**src/rtl/fft_pkg.sv**
```systemverilog
// Shared definitions for the fft datapath: default sizes, complex sample layout
// and a bit-reversal helper.
package fft_pkg;

    localparam int unsigned FFT_DW  = 34;
    localparam int unsigned FFT_N   = 16;
    localparam int unsigned FFT_AW  = 4;
    localparam int unsigned REV_MAX = 16;

    typedef struct packed {
        logic signed [FFT_DW/2-1:0] re;
        logic signed [FFT_DW/2-1:0] im;
    } fft_sample_t;

    // Reverse the low aw bits of x; bits at and above aw come back as zero.
    function automatic logic [REV_MAX-1:0] bitrev(input logic [REV_MAX-1:0] x,
                                                  input int unsigned aw);
        logic [REV_MAX-1:0] r;
        logic [REV_MAX-1:0] y;
        r = '0;
        y = x;
        for (int unsigned i = 0; i < REV_MAX; i++) begin
            if (i < aw) begin
                r = {r[REV_MAX-2:0], y[0]};
                y = y >> 1;
            end
        end
        return r;
    endfunction

endpackage

```
**src/rtl/fft_reorder_bank.sv**
```systemverilog
// One N x DW register bank: synchronous write port, combinational read port.
module fft_reorder_bank
    import fft_pkg::*;
#(
    parameter int unsigned DW = FFT_DW,
    parameter int unsigned N  = FFT_N,
    parameter int unsigned AW = FFT_AW
) (
    input  logic          clk,
    input  logic          we,
    input  logic [AW-1:0] waddr,
    input  logic [DW-1:0] wdata,
    input  logic [AW-1:0] raddr,
    output logic [DW-1:0] rdata
);

    logic [DW-1:0] mem [N];

    // Contents are intentionally not reset.
    always_ff @(posedge clk) begin
        if (we) begin
            mem[waddr] <= wdata;
        end
    end

    assign rdata = mem[raddr];

endmodule

```
**src/rtl/fft_reorder.sv**
```systemverilog
// Ping-pong reorder buffer: writes bit-reversed fft frames, replays them in natural order.
// Optional overflow flag port ovf_sticky is enabled by defining FFT_REORDER_OVF_EN.
module fft_reorder
    import fft_pkg::*;
#(
    parameter int unsigned DW = FFT_DW,
    parameter int unsigned N  = FFT_N
) (
    input  logic          clk,
    input  logic          rst_n,
    input  logic          in_valid,
    input  logic [DW-1:0] in_data,
    output logic          in_ready,
    output logic          out_valid,
    output logic [DW-1:0] out_data,
    input  logic          out_ready,
    output logic          out_first,
    output logic          out_last
`ifdef FFT_REORDER_OVF_EN
    ,
    output logic          ovf_sticky
`endif
);

    localparam int unsigned AW = $clog2(N);

    logic          wr_bank;
    logic          rd_bank;
    logic [AW-1:0] wr_cnt;
    logic [AW-1:0] rd_cnt;
    logic [1:0]    bank_full;

    logic          wr_fire;
    logic          wr_wrap;
    logic          rd_load;
    logic          rd_wrap;
    logic [AW-1:0] wr_addr;
    logic [DW-1:0] rd_data0;
    logic [DW-1:0] rd_data1;
    logic [DW-1:0] rd_data;
    logic [1:0]    bank_full_nxt;
    logic          wr_bank_nxt;

    assign wr_fire = in_valid && in_ready;
    assign wr_wrap = (wr_cnt == AW'(N - 1));
    assign rd_load = (!out_valid || out_ready) && bank_full[rd_bank];
    assign rd_wrap = (rd_cnt == AW'(N - 1));
    assign wr_addr = AW'(bitrev(REV_MAX'(wr_cnt), AW));
    assign rd_data = rd_bank ? rd_data1 : rd_data0;

    fft_reorder_bank #(.DW(DW), .N(N), .AW(AW)) u_bank0 (
        .clk   (clk),
        .we    (wr_fire && !wr_bank),
        .waddr (wr_addr),
        .wdata (in_data),
        .raddr (rd_cnt),
        .rdata (rd_data0)
    );

    fft_reorder_bank #(.DW(DW), .N(N), .AW(AW)) u_bank1 (
        .clk   (clk),
        .we    (wr_fire && wr_bank),
        .waddr (wr_addr),
        .wdata (in_data),
        .raddr (rd_cnt),
        .rdata (rd_data1)
    );

    // Write side fills a bank, read side frees one; they never target the same bank.
    always_comb begin
        bank_full_nxt = bank_full;
        wr_bank_nxt   = wr_bank;
        if (wr_fire && wr_wrap) begin
            bank_full_nxt[wr_bank] = 1'b1;
            wr_bank_nxt            = !wr_bank;
        end
        if (rd_load && rd_wrap) begin
            bank_full_nxt[rd_bank] = 1'b0;
        end
    end

    always_ff @(posedge clk) begin
        if (!rst_n) begin
            wr_bank   <= 1'b0;
            wr_cnt    <= '0;
            bank_full <= '0;
            in_ready  <= 1'b0;
        end else begin
            if (wr_fire) begin
                wr_cnt <= wr_cnt + AW'(1);
            end
            wr_bank   <= wr_bank_nxt;
            bank_full <= bank_full_nxt;
            in_ready  <= !bank_full_nxt[wr_bank_nxt];
        end
    end

    // Output register: refills whenever it is empty or being consumed.
    always_ff @(posedge clk) begin
        if (!rst_n) begin
            rd_bank   <= 1'b0;
            rd_cnt    <= '0;
            out_valid <= 1'b0;
            out_data  <= '0;
            out_first <= 1'b0;
            out_last  <= 1'b0;
        end else if (rd_load) begin
            out_data  <= rd_data;
            out_first <= (rd_cnt == '0);
            out_last  <= rd_wrap;
            out_valid <= 1'b1;
            rd_cnt    <= rd_cnt + AW'(1);
            if (rd_wrap) begin
                rd_bank <= !rd_bank;
            end
        end else if (out_ready) begin
            out_valid <= 1'b0;
        end
    end

`ifdef FFT_REORDER_OVF_EN
    always_ff @(posedge clk) begin
        if (!rst_n) begin
            ovf_sticky <= 1'b0;
        end else if (in_valid && !in_ready) begin
            ovf_sticky <= 1'b1;
        end
    end
`endif

endmodule

```
**config.mk**
```make
export PLATFORM = ihp-sg13g2
export DESIGN_NAME = fft_reorder
export DESIGN_NICKNAME = d
export VERILOG_FILES = /design/src/rtl/fft_pkg.sv /design/src/rtl/fft_reorder_bank.sv /design/src/rtl/fft_reorder.sv
export SDC_FILE = /design/constraint.sdc
export NUM_CORES = 1
export LEC_CHECK = 0
export ABC_AREA = 1
export ABC_CLOCK_PERIOD_IN_PS = 3500
export BUFFER_PORTS_ARGS = -buffer_cell sg13g2_buf_2
export CAP_MARGIN = 20
export CORE_MARGIN = 22
export CORE_UTILIZATION = 60
export DETAILED_ROUTE_END_ITERATION = 16
export GPL_TIMING_DRIVEN = 0
export PLACE_DENSITY = 0.8
export SYNTH_ARGS = -nofsm -noshare
export SYNTH_HDL_FRONTEND = slang
export SYNTH_SLANG_ARGS = --single-unit
```
**constraint.sdc**
```tcl
create_clock -name clk -period 3.5 [get_ports clk]
set_clock_uncertainty 0.2 [all_clocks]
set_input_delay 0.525 -clock clk [delete_from_list [all_inputs] [get_ports clk]]
set_output_delay 0.525 -clock clk [all_outputs]
set_load 0.02 [all_outputs]
```
# After elaboration in Yosys (flattened, before gate mapping)
# Memories as Yosys holds them, arrays and structs flattened. A register that Yosys moved wholly into a read port is not among the register bits.
# Cells that the tools add are included.
[word_totals] output_inout_bits=38 ram_bits=1088 elab_cells=62 register_bits=50 in_bits=38 memories=2
[mem_list] name="u_bank0.mem" depth=16 word_bits=34 rd=1 rd_clocked_by_memory_dff=1 write_ports=1 line="fft_reorder_bank.sv:17" rtl="logic [DW-1:0] mem [N];"
[mem_list] name="u_bank1.mem" depth=16 word_bits=34 rd=1 rd_clocked_by_memory_dff=1 write_ports=1 line="fft_reorder_bank.sv:17"
[op_classes] bitwise_logic=3 magnitude_cmp=5 reduce_logical=16 eq_ne=2 n_addsub=2 muxes=22
[ops] cell="34-bit 2-to-1 mux" n=1
[ops] cell="4-bit 2-to-1 mux" n=4
[ops] cell="1-bit 2-to-1 mux" n=13
[ops] cell="4-bit by 1-bit adder with 4-bit output, second input constant" n=2
[ops] cell="4-bit equality test, second input constant" n=2
[ops] cell="1-bit logical AND" n=8
[ops] cell="1-bit by 2-bit < comparator with 1-bit output, second input constant" n=3
[ops] cell="1-bit zero test" n=4
[ops] cell="4-bit zero test" n=1
[ops] cell="2-bit 2-to-1 mux" n=2
[ops] cell="2-bit AND" n=1
[ops] cell="1-bit demux with 1-bit select" n=2
[ops] cell="1-bit greater-or-equal comparator, second input constant" n=2
[ops] cell="2-bit inverter" n=1
[ops] cell="2-bit OR" n=1
[ops] cell="2-bit AND reduction" n=1
[ops] cell="2-bit nonzero test" n=1
[ops] cell="1-bit logical OR" n=1

# Longest topological paths before layout
# Gate-level depths: netlist of the first run.
[depth] depth_word=11 ltp_mapped=14 depth_no_buf=11

# Cells and area by module
# Synthesis of the first run repeated with hierarchy kept, for this count alone.
[hier_totals] hier_cells=6761 area_unflattened_um2=105788.6
[modules_own_cells] mod="fft_reorder_bank at u_bank1" seq_area_each_um2=26649.9 area_each_um2=50710.7 n_inst=1 cells_each=3237
[modules_own_cells] mod="fft_reorder_bank at u_bank0" seq_area_each_um2=26649.9 area_each_um2=50600.0 n_inst=1 cells_each=3243
[modules_own_cells] mod="fft_reorder" seq_area_each_um2=2449.4 area_each_um2=4477.9 n_inst=1 cells_each=281

# Least setup slack after synthesis of the first run
# OpenSTA, ideal clock, no wires.
[synth_timing] path_kind="input -> register" start="input port in_valid" end="memory u_bank0.mem[11][19] (netlist name)" slack_ns=1.962 arrival_time_ns=1.210 required_time_ns=3.172 setup_ns=0.128 stages=9 n_path_buf=5 path_cell_list="nand2_2 > nor2_1 > buf_2 > buf_8 > nand2_1 > buf_2 > buf_4 > buf_8 > o21ai_1"
[synth_between] elab_chain_cells=4
[synth_lines] item="start, declared" line="fft_reorder.sv:11" rtl="input logic in_valid,"
[synth_lines] item="1-bit logical AND" line="fft_reorder.sv:44" rtl="assign wr_fire = in_valid && in_ready;"
[synth_lines] item="1-bit logical AND" line="fft_reorder.sv:53" rtl=".we (wr_fire && !wr_bank),"
[synth_lines] item="1-bit 2-to-1 mux" line="fft_reorder_bank.sv:21" rtl="if (we) begin"
[synth_lines] item="1-bit 2-to-1 mux (not written as such)" line="fft_reorder_bank.sv:22" rtl="mem[waddr] <= wdata;"
[synth_lines] item="end, declared" line="fft_reorder_bank.sv:17"
# No other way between the ends.

==> results of run 1 <==
-- synth_stat cells, drive strengths merged --
master and number:
nand2 1997, nor2b 53, or4 1, inv 354, nand3b 70, xnor2 1, o21ai 1108, and2 2
tiehi 1, a22oi 1, a21oi 239, nand2b 296, buf 631, nor3 9, nand3 647, dfrbpq 1142
nor2 191
-- layer usage --
metal,wire (um),vias to the layer above
Metal1,-,25540
Metal2,139600,27670
Metal3,176200,6494
Metal4,84170,1059
Metal5,20790,-
-- logic make-up (layout without fill, tap and decap cells) --
| family | count (synthesis) | count (layout) | share of synthesized area [%] |
|---|---|---|---|
| AO/OA/AOI/OAI | 1348 | 1348 | 11.66 |
| AND/OR/NAND/NOR | 3266 | 3266 | 24.76 |
| XOR/XNOR | 1 | 1 | 0.01384 |
| buffers and inverters | 985 | 1823 | 10.21 |
| flip-flops | 1142 | 1142 | 53.35 |
| other | 1 | 1144 | 0.006921 |
-- worst max-delay path, cell delays in order (launching register included) --
cell	delay, ps
dfrbpq_1	180
buf_8	80
buf_1	320
buf_8	170
buf_1	340
buf_8	190
buf_2	280
buf_2	220
buf_2	300
nand3_1	190
nand3_1	150
nand3_1	340
nand3_1	130
nand2_1	180
a21oi_1	100
-- through the flow --
step,util (%),power [mW]
2_1_floorplan,-,18.74
3_3_place_gp,65.48,19.25
3_5_place_dp,67.86,19.35
4_1_cts,73.28,31.97
5_1_grt,73.29,32.60
6_report,73.29,32.33
-- power by group through the flow --
stage | Combinational, mW | Clock, mW | Sequential, mW
6_report | 1.31 | 13.0 | 18.0
4_1_cts | 1.21 | 12.7 | 18.0
3_3_place_gp | 1.11 | 0 | 18.1
5_1_grt | 1.36 | 13.2 | 18.0
3_5_place_dp | 1.20 | 0 | 18.1
2_1_floorplan | 0.624 | 0 | 18.1
-- layout make-up --
cell class	instances	area [sq um]
flip-flops and latches	1142	55950
fillers	7796	46370
multi-input cells	4615	38210
clock buffers	207	9390
plain buffers	631	8754
tie cells	1142	8288
repair buffers	630	4708
inverters	354	1949
diodes	2	10.89
clock inverters	1	7.258
-- flip-flops by register name (all words and copies together), names as in the netlist, 2 cells and up, named ones only --
| register | flops |
|---|---|
| out_data | 34 |
| bank_full | 2 |
| rd_cnt | 4 |
| u_bank0.mem | 544 |
| u_bank1.mem | 544 |
| wr_cnt | 4 |
-- timing repair --
action / in CTS / in global routing
endpoints found under the setup margin: 19 / 4
pin swaps: 3 / 2
gates resized for setup: 10 / 5
endpoints found under the hold margin: 0 / 0
hold buffers: 0 / 0
-- worst max-delay path by stage --
stage | start | endpoint | slack [ps] | cells after the start
after detailed placement | register | out_data[4] | -260 | 16
after floorplan | in_valid | u_bank0.mem[11][19] | 1960 | 9
after CTS | register | out_data[33] | 40 | 14
after global routing | register | out_data[7] | 60 | 16
final | register | out_data[33] | -10 | 14
after global placement | in_data[8] | u_bank0.mem[0][8] | 1180 | 5
==> metrics.md, run 1 <==
| Metric | Value |
|---|---|
| Vias post-DR | 60.77k |
| Routability cong. | 0.7164 |
| Failing checks | max-fanout violations, negative setup slack |
| Crit path DAT | 3610 ps |
| Final hold vios | 0 |
| Die width | 462.1 um |
| Comb pwr share | 4.1% |
| Clock Sinks | 1142 |
| Antenna violations before repair | 1 |
| Routed WL | 420.8 mm |
| Tot GR Track Use | 24.66% |
| DRC | 0 |
| Power share of the sequential group | 55.7% |
| Port buffer count | 60 |
| WP data required | 3600 ps |
| Leakage power of the design | 3717 nW |
| Register-to-register setup slack | -10 ps |
| Worst r2r dst | out_data[33] |
| Cells after DPL | 8514 |
| Initial DRC Count | 9033 |
| F_max | 284.8 MHz |
| Grt Metal2 use | 47.46% |
| Setup WS pre-CTS | -255.3 ps |
| Hold Path Origin | u_bank0.mem[3][3] |
| Area leader, netlist | dfrbpq_1 |
| Least-Margin Pin Slew | 781.8 ps |
| Antenna-violating nets left | 0 |
| CTS tree | done |
| DR pass1 iterations | 6 |
| Sequential-to-total area share from yosys stat | 53.35% |
| Worst-path fanout max | 8 |
| Fin crit period | 3511 ps |
| P&R area growth vs syn | 21.36% |
| RSZ-0062 raised after global routing | false |
| Detailed-route wire length per cell | 48.24 um |
| Worst setup margin | -11.21 ps |
| Root Buffer | buf_16 |
| Post-synth top area share | 53.35% |
| Crit end category | register |
| First-pass GRT wire length | 550.4 mm |
| Pin count of the biggest net entering global routing | 17 |
| Metal4 Use GR | 11.00% |
| Placed cell area | 117800 sq um |
| Net count, final | 8746 |
| Metal3 Use GR | 38.86% |
| Reg2reg path depth | 14 |
| Hold path depth | 2 |
| Relative slew slack | 68.82% |
| Clock Power Share | 40.2% |
| Initial core utilization | 60.39% |
| Core box area | 173600 sq um |
| CTS clk-pin slew, worst paths | 20 ps |
| Hold WS | 86.47 ps |
| Post-Route Setup TNS | -11.21 ps |
| Vias in the first global route | 54.08k |
| PD cells | 254.0 nW/um^2 |
| Total of max-cap violations | 0 |
| Tapcells | 0 |
| Vias/cell | 6.966 |
| Inserted Clock Buffers | 192 |
| Syn. warnings | 1 |
| Worst min path class | reg2reg |
| Total gr overflow | 0 |
| # setup viols final | 1 |
| Die Area | 213500 sq um |
| Final instance area | 127300 sq um |
| Startpoint types | register |
| Final period utilization | 100.3% |
| #FFs+latches synth | 1142 |
| Cell Rows | 110 |
| Synthesized area | 104900 sq um |
| Sw frac | 17.09% |
| Setup bufs post-CTS | 0 |
| Endpoint, Worst Hold | u_bank0.mem[3][3] |
| Post-synthesis average cell area | 15.55 sq um |
| Status | complete, but fails checks |
| Commonest non-fill, non-tap cell in the layout | nand2_1 |
| Io pins | 76 |
| Most frequent cells in the layout | nand2_1 (1990), dfrbpq_1 (1142), tiehi (1142), o21ai_1 (1108), buf_1 (691) |
| Yosys cell types | 26 |
| Cell internal pwr | 26.80 mW |
| Dpl hpwl | 341.8 mm |
| Non-Filler Instances | 8724 |
| NetSw | 5.523 mW |
| Top post-synthesis cells by area | dfrbpq_1 (53%), nand2_1 (14%), o21ai_1 (9.6%) |
| Die Span Y | 462.1 um |
| CTS max path bufs | 4 |
| Worst-Skew Late Latency | 430 ps |
| Crit Path Class | reg2reg |
| Max-fanout violation count | 1 |
| Slew Limit Fails | 0 |
| Layer carrying the most global-route usage | Metal2 |
| Synth Instances | 6743 |
| Highest ir drop seen on vdd | 13.23 mV |
| Share of cells above drive strength 1 | 9.161% |
| Htree depth | 5 |
Note: power is estimated with default switching activity, not from simulation.
==> inputs of run 2 (changes only) <==
- ABC_CLOCK_PERIOD_IN_PS: 3500 -> 3000
- CORE_UTILIZATION: 60 -> 56
- PLACE_DENSITY: 0.8 -> 0.74
- clock period: 3.5 -> 3 ns (I/O delays scaled with it)
==> metrics.md, run 2 (synthesis gave the netlist of run 1 again) <==
| Metric | Value |
|---|---|
| Status | complete, but fails checks |
| Failing checks | max-fanout violations, negative setup slack |
| Crit end category | register |
| Worst-Skew Late Latency | 430 ps (about the same) |
| PD cells | 296.0 nW/um^2 (+17%) |
| WP data required | 3100 ps (-500 ps) |
| Htree depth | 5 (unchanged) |
| Crit Path Class | reg2reg |
| Clock Sinks | 1142 (unchanged) |
| Cells after DPL | 8514 (unchanged) |
| Startpoint types | register |
| Vias post-DR | 59.99k (-1.3%) |
| Tot Pwr | 37.78 mW (+17%) |
| Relative slew slack | 67.06% (-1.8 points) |
| Port buffer count | 60 (unchanged) |
| Commonest non-fill, non-tap cell in the layout | nand2_1 |
| CTS max path bufs | 4 (unchanged) |
| Detailed-route wire length per cell | 49.31 um (+2.2%) |
| Final period utilization | 104.1% (+3.8 points) |
| Placed cell area | 117800 sq um (unchanged) |
| CTS tree | done |
| Highest ir drop seen on vdd | 19.43 mV (+47%) |
| Tot GR Track Use | 23.73% (-0.93 points) |
| Total gr overflow | 0 (unchanged) |
| Worst-path fanout max | 8 (unchanged) |
| Leakage power of the design | 4455 nW (+20%) |
| Inserted Clock Buffers | 192 (unchanged) |
| Die width | 476.7 um (+3.2%) |
| Final hold vios | 0 (unchanged) |
| RSZ-0062 raised after global routing | false |
| Least-Margin Pin Slew | 826.1 ps (+44.30 ps) |
| First-pass GRT wire length | 556.9 mm (+1.2%) |
| Vias in the first global route | 53.89k (-0.36%) |
| Die Span Y | 476.7 um (+3.2%) |
| Vias/cell | 6.866 (-1.4%) |
| P&R area growth vs syn | 21.70% |
| Fin crit period | 3124 ps (-386.7 ps) |
| Post-Route Setup TNS | -393.2 ps (-382.0 ps) |
| # setup viols final | 10 (+9) |
| Die Area | 227300 sq um (+6.5%) |
| Initial core utilization | 56.27% (-4.1 points) |
| Cell Rows | 114 (+3.6%) |
| Non-Filler Instances | 8737 (+0.15%) |
| Root Buffer | buf_16 |
| Io pins | 76 (unchanged) |
| Tapcells | 0 (unchanged) |
| F_max | 320.1 MHz (+12%) |
| Worst min path class | reg2reg |
| Total of max-cap violations | 0 (unchanged) |
| Antenna violations before repair | 4 (+3) |
| Net count, final | 8761 (+0.17%) |
| Most frequent cells in the layout | nand2_1 (1990), dfrbpq_1 (1142), tiehi (1142), o21ai_1 (1108), buf_1 (658) |
| Max-fanout violation count | 1 (unchanged) |
| Crit path DAT | 3230 ps (-380 ps) |
| Ant diodes | 0 (-2) |
| Antenna-violating nets left | 0 (unchanged) |
| FILL cells | 9007 (+16%) |
| Routability cong. | 0.7170 (about the same) |
| Worst setup margin | -124.5 ps (-113.3 ps) |
| Setup bufs post-CTS | 0 (unchanged) |
| Initial DRC Count | 7942 (-12%) |
| Slew Limit Fails | 0 (unchanged) |
| Final instance area | 127600 sq um (+0.28%) |
| Routed WL | 430.8 mm (+2.4%) |
| DR pass1 iterations | 6 (unchanged) |
| Dpl hpwl | 350.5 mm (+2.5%) |
| Top flop regs | u_bank0.mem x544, u_bank1.mem x544, out_data x34 |
| Core box area | 186400 sq um (+7.3%) |
| DRC | 0 (unchanged) |
| Pin count of the biggest net entering global routing | 17 (unchanged) |
| CTS clk-pin slew, worst paths | 20 ps (about the same) |
| Share of cells above drive strength 1 | 9.523% (+0.36 points) |
==> run 2: cell types whose count changed in the layout (fill, tap and decap cells not counted), sizes merged <==
cell	change
dlygate4sd3	+15
antennanp	-2
==> run 2: path summary, 6_finish.rpt <==
check / slack, ps / startpoint / endpoint / depth (start not counted)
max: -120 / register / out_data[2] / 13
min: 90 / u_bank0.mem[1][30] / u_bank0.mem[1][30] / 2
max reg2reg: -120 / register / out_data[2] / 13
min reg2reg: 90 / u_bank0.mem[1][30] / u_bank0.mem[1][30] / 2
==> run 2: where the power goes <==
group | internal (mW) | switching (mW) | total (mW)
Sequential | 20.9 | 0.121 | 21.0
Combinational | 0.339 | 1.23 | 1.57
Clock | 10.0 | 5.15 | 15.2
Total | 31.3 | 6.50 | 37.8
==> run 2: metal layers <==
| metal | GRT usage [%] | routed length (um) |
|---|---|---|
| Metal2 | 45.03 | 145700 |
| Metal3 | 37.68 | 184100 |
| Metal4 | 9.823 | 77660 |
| Metal5 | 3.587 | 23410 |
==> run 2: area by class of cell <==
| type | count | area [sq um] | share of cell area [%] |
|---|---|---|---|
| clock inverter | 1 | 7.258 | 0.005687 |
| tie | 1142 | 8288 | 6.494 |
| inverter | 354 | 1949 | 1.527 |
| sequential | 1142 | 55950 | 43.84 |
| timing repair buffer | 645 | 5077 | 3.978 |
| multi-input combinational | 4615 | 38210 | 29.94 |
| clock buffer | 207 | 9390 | 7.357 |
| buffer | 631 | 8754 | 6.860 |
==> run 2: what timing repair did <==
action | in CTS | in global routing
hold buffers | 15 | 0
pin swaps | 10 | 7
endpoints found under the setup margin | 34 | 17
gates resized for setup | 43 | 16
hold endpoints to repair | 20 | 0
==> run 2: worst max-delay path, cell delays in order, from the launching register on <==
cell	delay, ps
dfrbpq_1	180
buf_8	100
buf_8	100
buf_8	90
buf_1	370
buf_2	260
buf_1	360
o21ai_1	170
nand2_1	70
nand3_1	50
nand3_1	650
nand3_1	130
nand2_1	140
a21oi_1	90
==> run 2: through the flow <==
| step | worst slack, ps | utilization [%] | hold WS, ps |
|---|---|---|---|
| global route | 2.053 | 68.48 | 30.87 |
| floorplan | 1537 | - | 64.67 |
| global placement | 687.7 | 61.01 | 74.75 |
| detailed placement | -1121 | 63.23 | 77.98 |
| finish | -124.5 | 68.48 | 85.04 |
| CTS | 2.500 | 68.46 | 19.22 |
==> inputs of run 3 (changes only) <==
- BUFFER_PORTS_ARGS: -buffer_cell sg13g2_buf_2 -> unset
- CORE_UTILIZATION: 56 -> 58
- CTS_BUF_LIST: unset -> sg13g2_buf_4
- DONT_BUFFER_PORTS: unset -> 1
- PLACE_DENSITY: 0.74 -> 0.76
==> metrics.md, run 3 (synthesis gave the netlist of run 1 again) <==
| Metric | Value |
|---|---|
| Routability cong. | 0.7178 (+0.11%) |
| Relative slew slack | 66.00% (-1.1 points) |
| First-pass GRT wire length | 551.1 mm (-1.0%) |
| Crit path DAT | 3400 ps (+170 ps) |
| Vias post-DR | 60.70k (+1.2%) |
| Commonest non-fill, non-tap cell in the layout | nand2_1 |
| Detailed-route wire length per cell | 47.85 um (-3.0%) |
| CP Buf/Inv Count | 10 (+4) |
| Setup bufs post-CTS | 0 (unchanged) |
| Register-to-register setup slack | -50 ps (+70 ps) |
| Clock Sinks | 1142 (unchanged) |
| PD cells | 244.2 nW/um^2 (-18%) |
| Worst min path class | reg2reg |
| Vias in the first global route | 54.03k (+0.26%) |
| Final instance area | 122500 sq um (-4.0%) |
| Worst r2r dst | out_data[6] |
| Root Buffer | buf_4 |
| Cell Chain, Critical Path | buf_8 -> buf_4 -> inv_2 -> buf_8 -> buf_8 -> buf_4 -> buf_8 -> buf_2 -> buf_8 -> buf_2 -> nand3b_1 -> nand3_1 -> nand3_1 -> nand3_1 -> nand2_1 -> a21oi_1 |
| Most frequent cells in the layout | nand2_1 (1989), dfrbpq_1 (1142), tiehi (1142), o21ai_1 (1108), buf_1 (663) |
| Worst setup margin | -52.38 ps (+72.10 ps) |
| Worst-path fanout max | 8 (unchanged) |
| Fin crit period | 3052 ps (-72.10 ps) |
| Highest ir drop seen on vdd | 9.719 mV (-50%) |
| Reg2reg path depth | 16 (+3) |
| Final period utilization | 101.7% (-2.4 points) |
| Port buffer count | 0 (-100%) |
| Dpl hpwl | 347.2 mm (-0.94%) |
| Most frequent cell on the critical path | buf_8 |
| Core box area | 179800 sq um (-3.5%) |
| Slew Limit Fails | 0 (unchanged) |
| Io pins | 76 (unchanged) |
| RSZ-0062 raised after global routing | false |
| Failing checks | max-fanout violations, negative setup slack |
| Status | complete, but fails checks |
| Metal2 Wirelength | 143.4 mm (-1.6%) |
| Post-Route Setup TNS | -120.9 ps (+272.3 ps) |
| Antenna violations before repair | 10 (+6) |
| F_max | 327.6 MHz (+2.4%) |
| Hold path depth | 2 (unchanged) |
| Slowest cell delay on critical path | 450 ps (-200 ps) |
| DR WL Metal4 | 78.94 mm (+1.7%) |
| Die Span Y | 469.2 um (-1.6%) |
| Routed WL | 424.5 mm (-1.5%) |
| # setup viols final | 5 (-5) |
| Tot GR Track Use | 24.07% (+0.34 points) |
| Initial core utilization | 58.31% (+2.0 points) |
| Die Area | 220200 sq um (-3.1%) |
| Leakage power of the design | 4143 nW (-7.0%) |
| Startpoint types | register |
| DRC | 0 (unchanged) |
| Htree depth | 5 (unchanged) |
| Least-Margin Pin Slew | 852.5 ps (+26.43 ps) |
| WP data required | 3350 ps (+250 ps) |
| Metal3 wire length | 181.3 mm (-1.5%) |
| Endpoint, Worst Hold | u_bank1.mem[1][30] |
| CP delay by family, top | buffers and inverters |
| DR pass1 iterations | 8 (+2) |
| Die width | 469.2 um (-1.6%) |
| Net count, final | 8780 (+0.22%) |
| CTS clk-pin slew, worst paths | 50 ps (+30 ps) |
| Setup WS pre-CTS | -1293 ps (-171.8 ps) |
| Total of max-cap violations | 0 (unchanged) |
| Top flop regs | u_bank0.mem x544, u_bank1.mem x544, out_data x34 |
| Crit end category | register |
| Inserted Clock Buffers | 249 (+30%) |
| P&R area growth vs syn | 16.81% |
| Tapcells | 0 (unchanged) |
| Final hold vios | 0 (unchanged) |
| Hold WS | 90.99 ps (+5.948 ps) |
| CTS tree | done |
| Share of cells above drive strength 1 | 9.551% (+0.028 points) |
| Total gr overflow | 0 (unchanged) |
| Cell Rows | 112 (-1.8%) |
| Hold Path Origin | u_bank1.mem[1][30] |
| Pin count of the biggest net entering global routing | 17 (unchanged) |
| Vias/cell | 6.842 (-0.35%) |
| Max-fanout violation count | 1 (unchanged) |
| Placed cell area | 117300 sq um (-0.46%) |
| Antenna-violating nets left | 0 (unchanged) |
| Crit Path Class | reg2reg |
| Worst-Skew Late Latency | 700 ps (+270 ps) |
| Initial DRC Count | 8225 (+3.6%) |
| Crit path max-delay cell type | nand3_1 |
| CTS max path bufs | 4 (unchanged) |
[run 3: changes by cell type in the layout (fill, tap and decap cells not counted), sizes merged]
cell / change
inv: +119
dlygate4sd3: +22
buf: -10
antennanp: +3
[run 3: report_power, final]
| part | switching [mW] | internal (mW) |
|---|---|---|
| Combinational | 1.21 | 0.347 |
| Sequential | 0.125 | 20.8 |
| Clock | 4.16 | 3.30 |
| Total | 5.49 | 24.4 |
[run 3: per-layer routing]
layer	track usage, %	share of wire, %
Metal4	8.774	19
Metal2	47.35	34
Metal3	38.63	43
Metal5	2.827	4.9
[run 3: through the flow]
step	total power, mW	std cells	utilization [%]
finish	29.91	8871	68.11
detailed placement	22.56	8454	65.21
global placement	22.44	7884	62.91
CTS	29.48	8868	68.08
floorplan	21.86	7884	-
global route	30.27	8869	68.10
[run 3: worst min-delay path, stage by stage (launching register included)]
cell,delay [ps]
dfrbpq_1,180
nand2_1,40
o21ai_1,40
[run 3: how the worst max path moves through the flow]
stage,start,endpoint,slack (ps),cells after the start
2_1_floorplan,in_valid,u_bank0.mem[11][19],1540,9
3_3_place_gp,register,out_data[28],620,12
3_5_place_dp,register,out_data[29],-1290,16
4_1_cts,register,out_data[31],3,14
5_1_grt,register,out_data[29],0.7,16
6_report,register,out_data[6],-50,16
[run 3: what timing repair did]
action	CTS	global route
resized for setup	37	16
cloned	0	0
pin swaps	5	7
endpoints found under the setup margin	34	19
endpoints found under the hold margin	183	0
hold buffers	37	0
[run 3: cell type report]
class / count / area, sq um
clock buffer: 257 / 3730
clock inverter: 120 / 722.1
antenna: 3 / 16.33
sequential: 1142 / 55950
buffer: 631 / 8754
tie: 1142 / 8288
multi-input combinational: 4615 / 38210
inverter: 354 / 1949
fill: 9032 / 57350
timing repair buffer: 607 / 4872
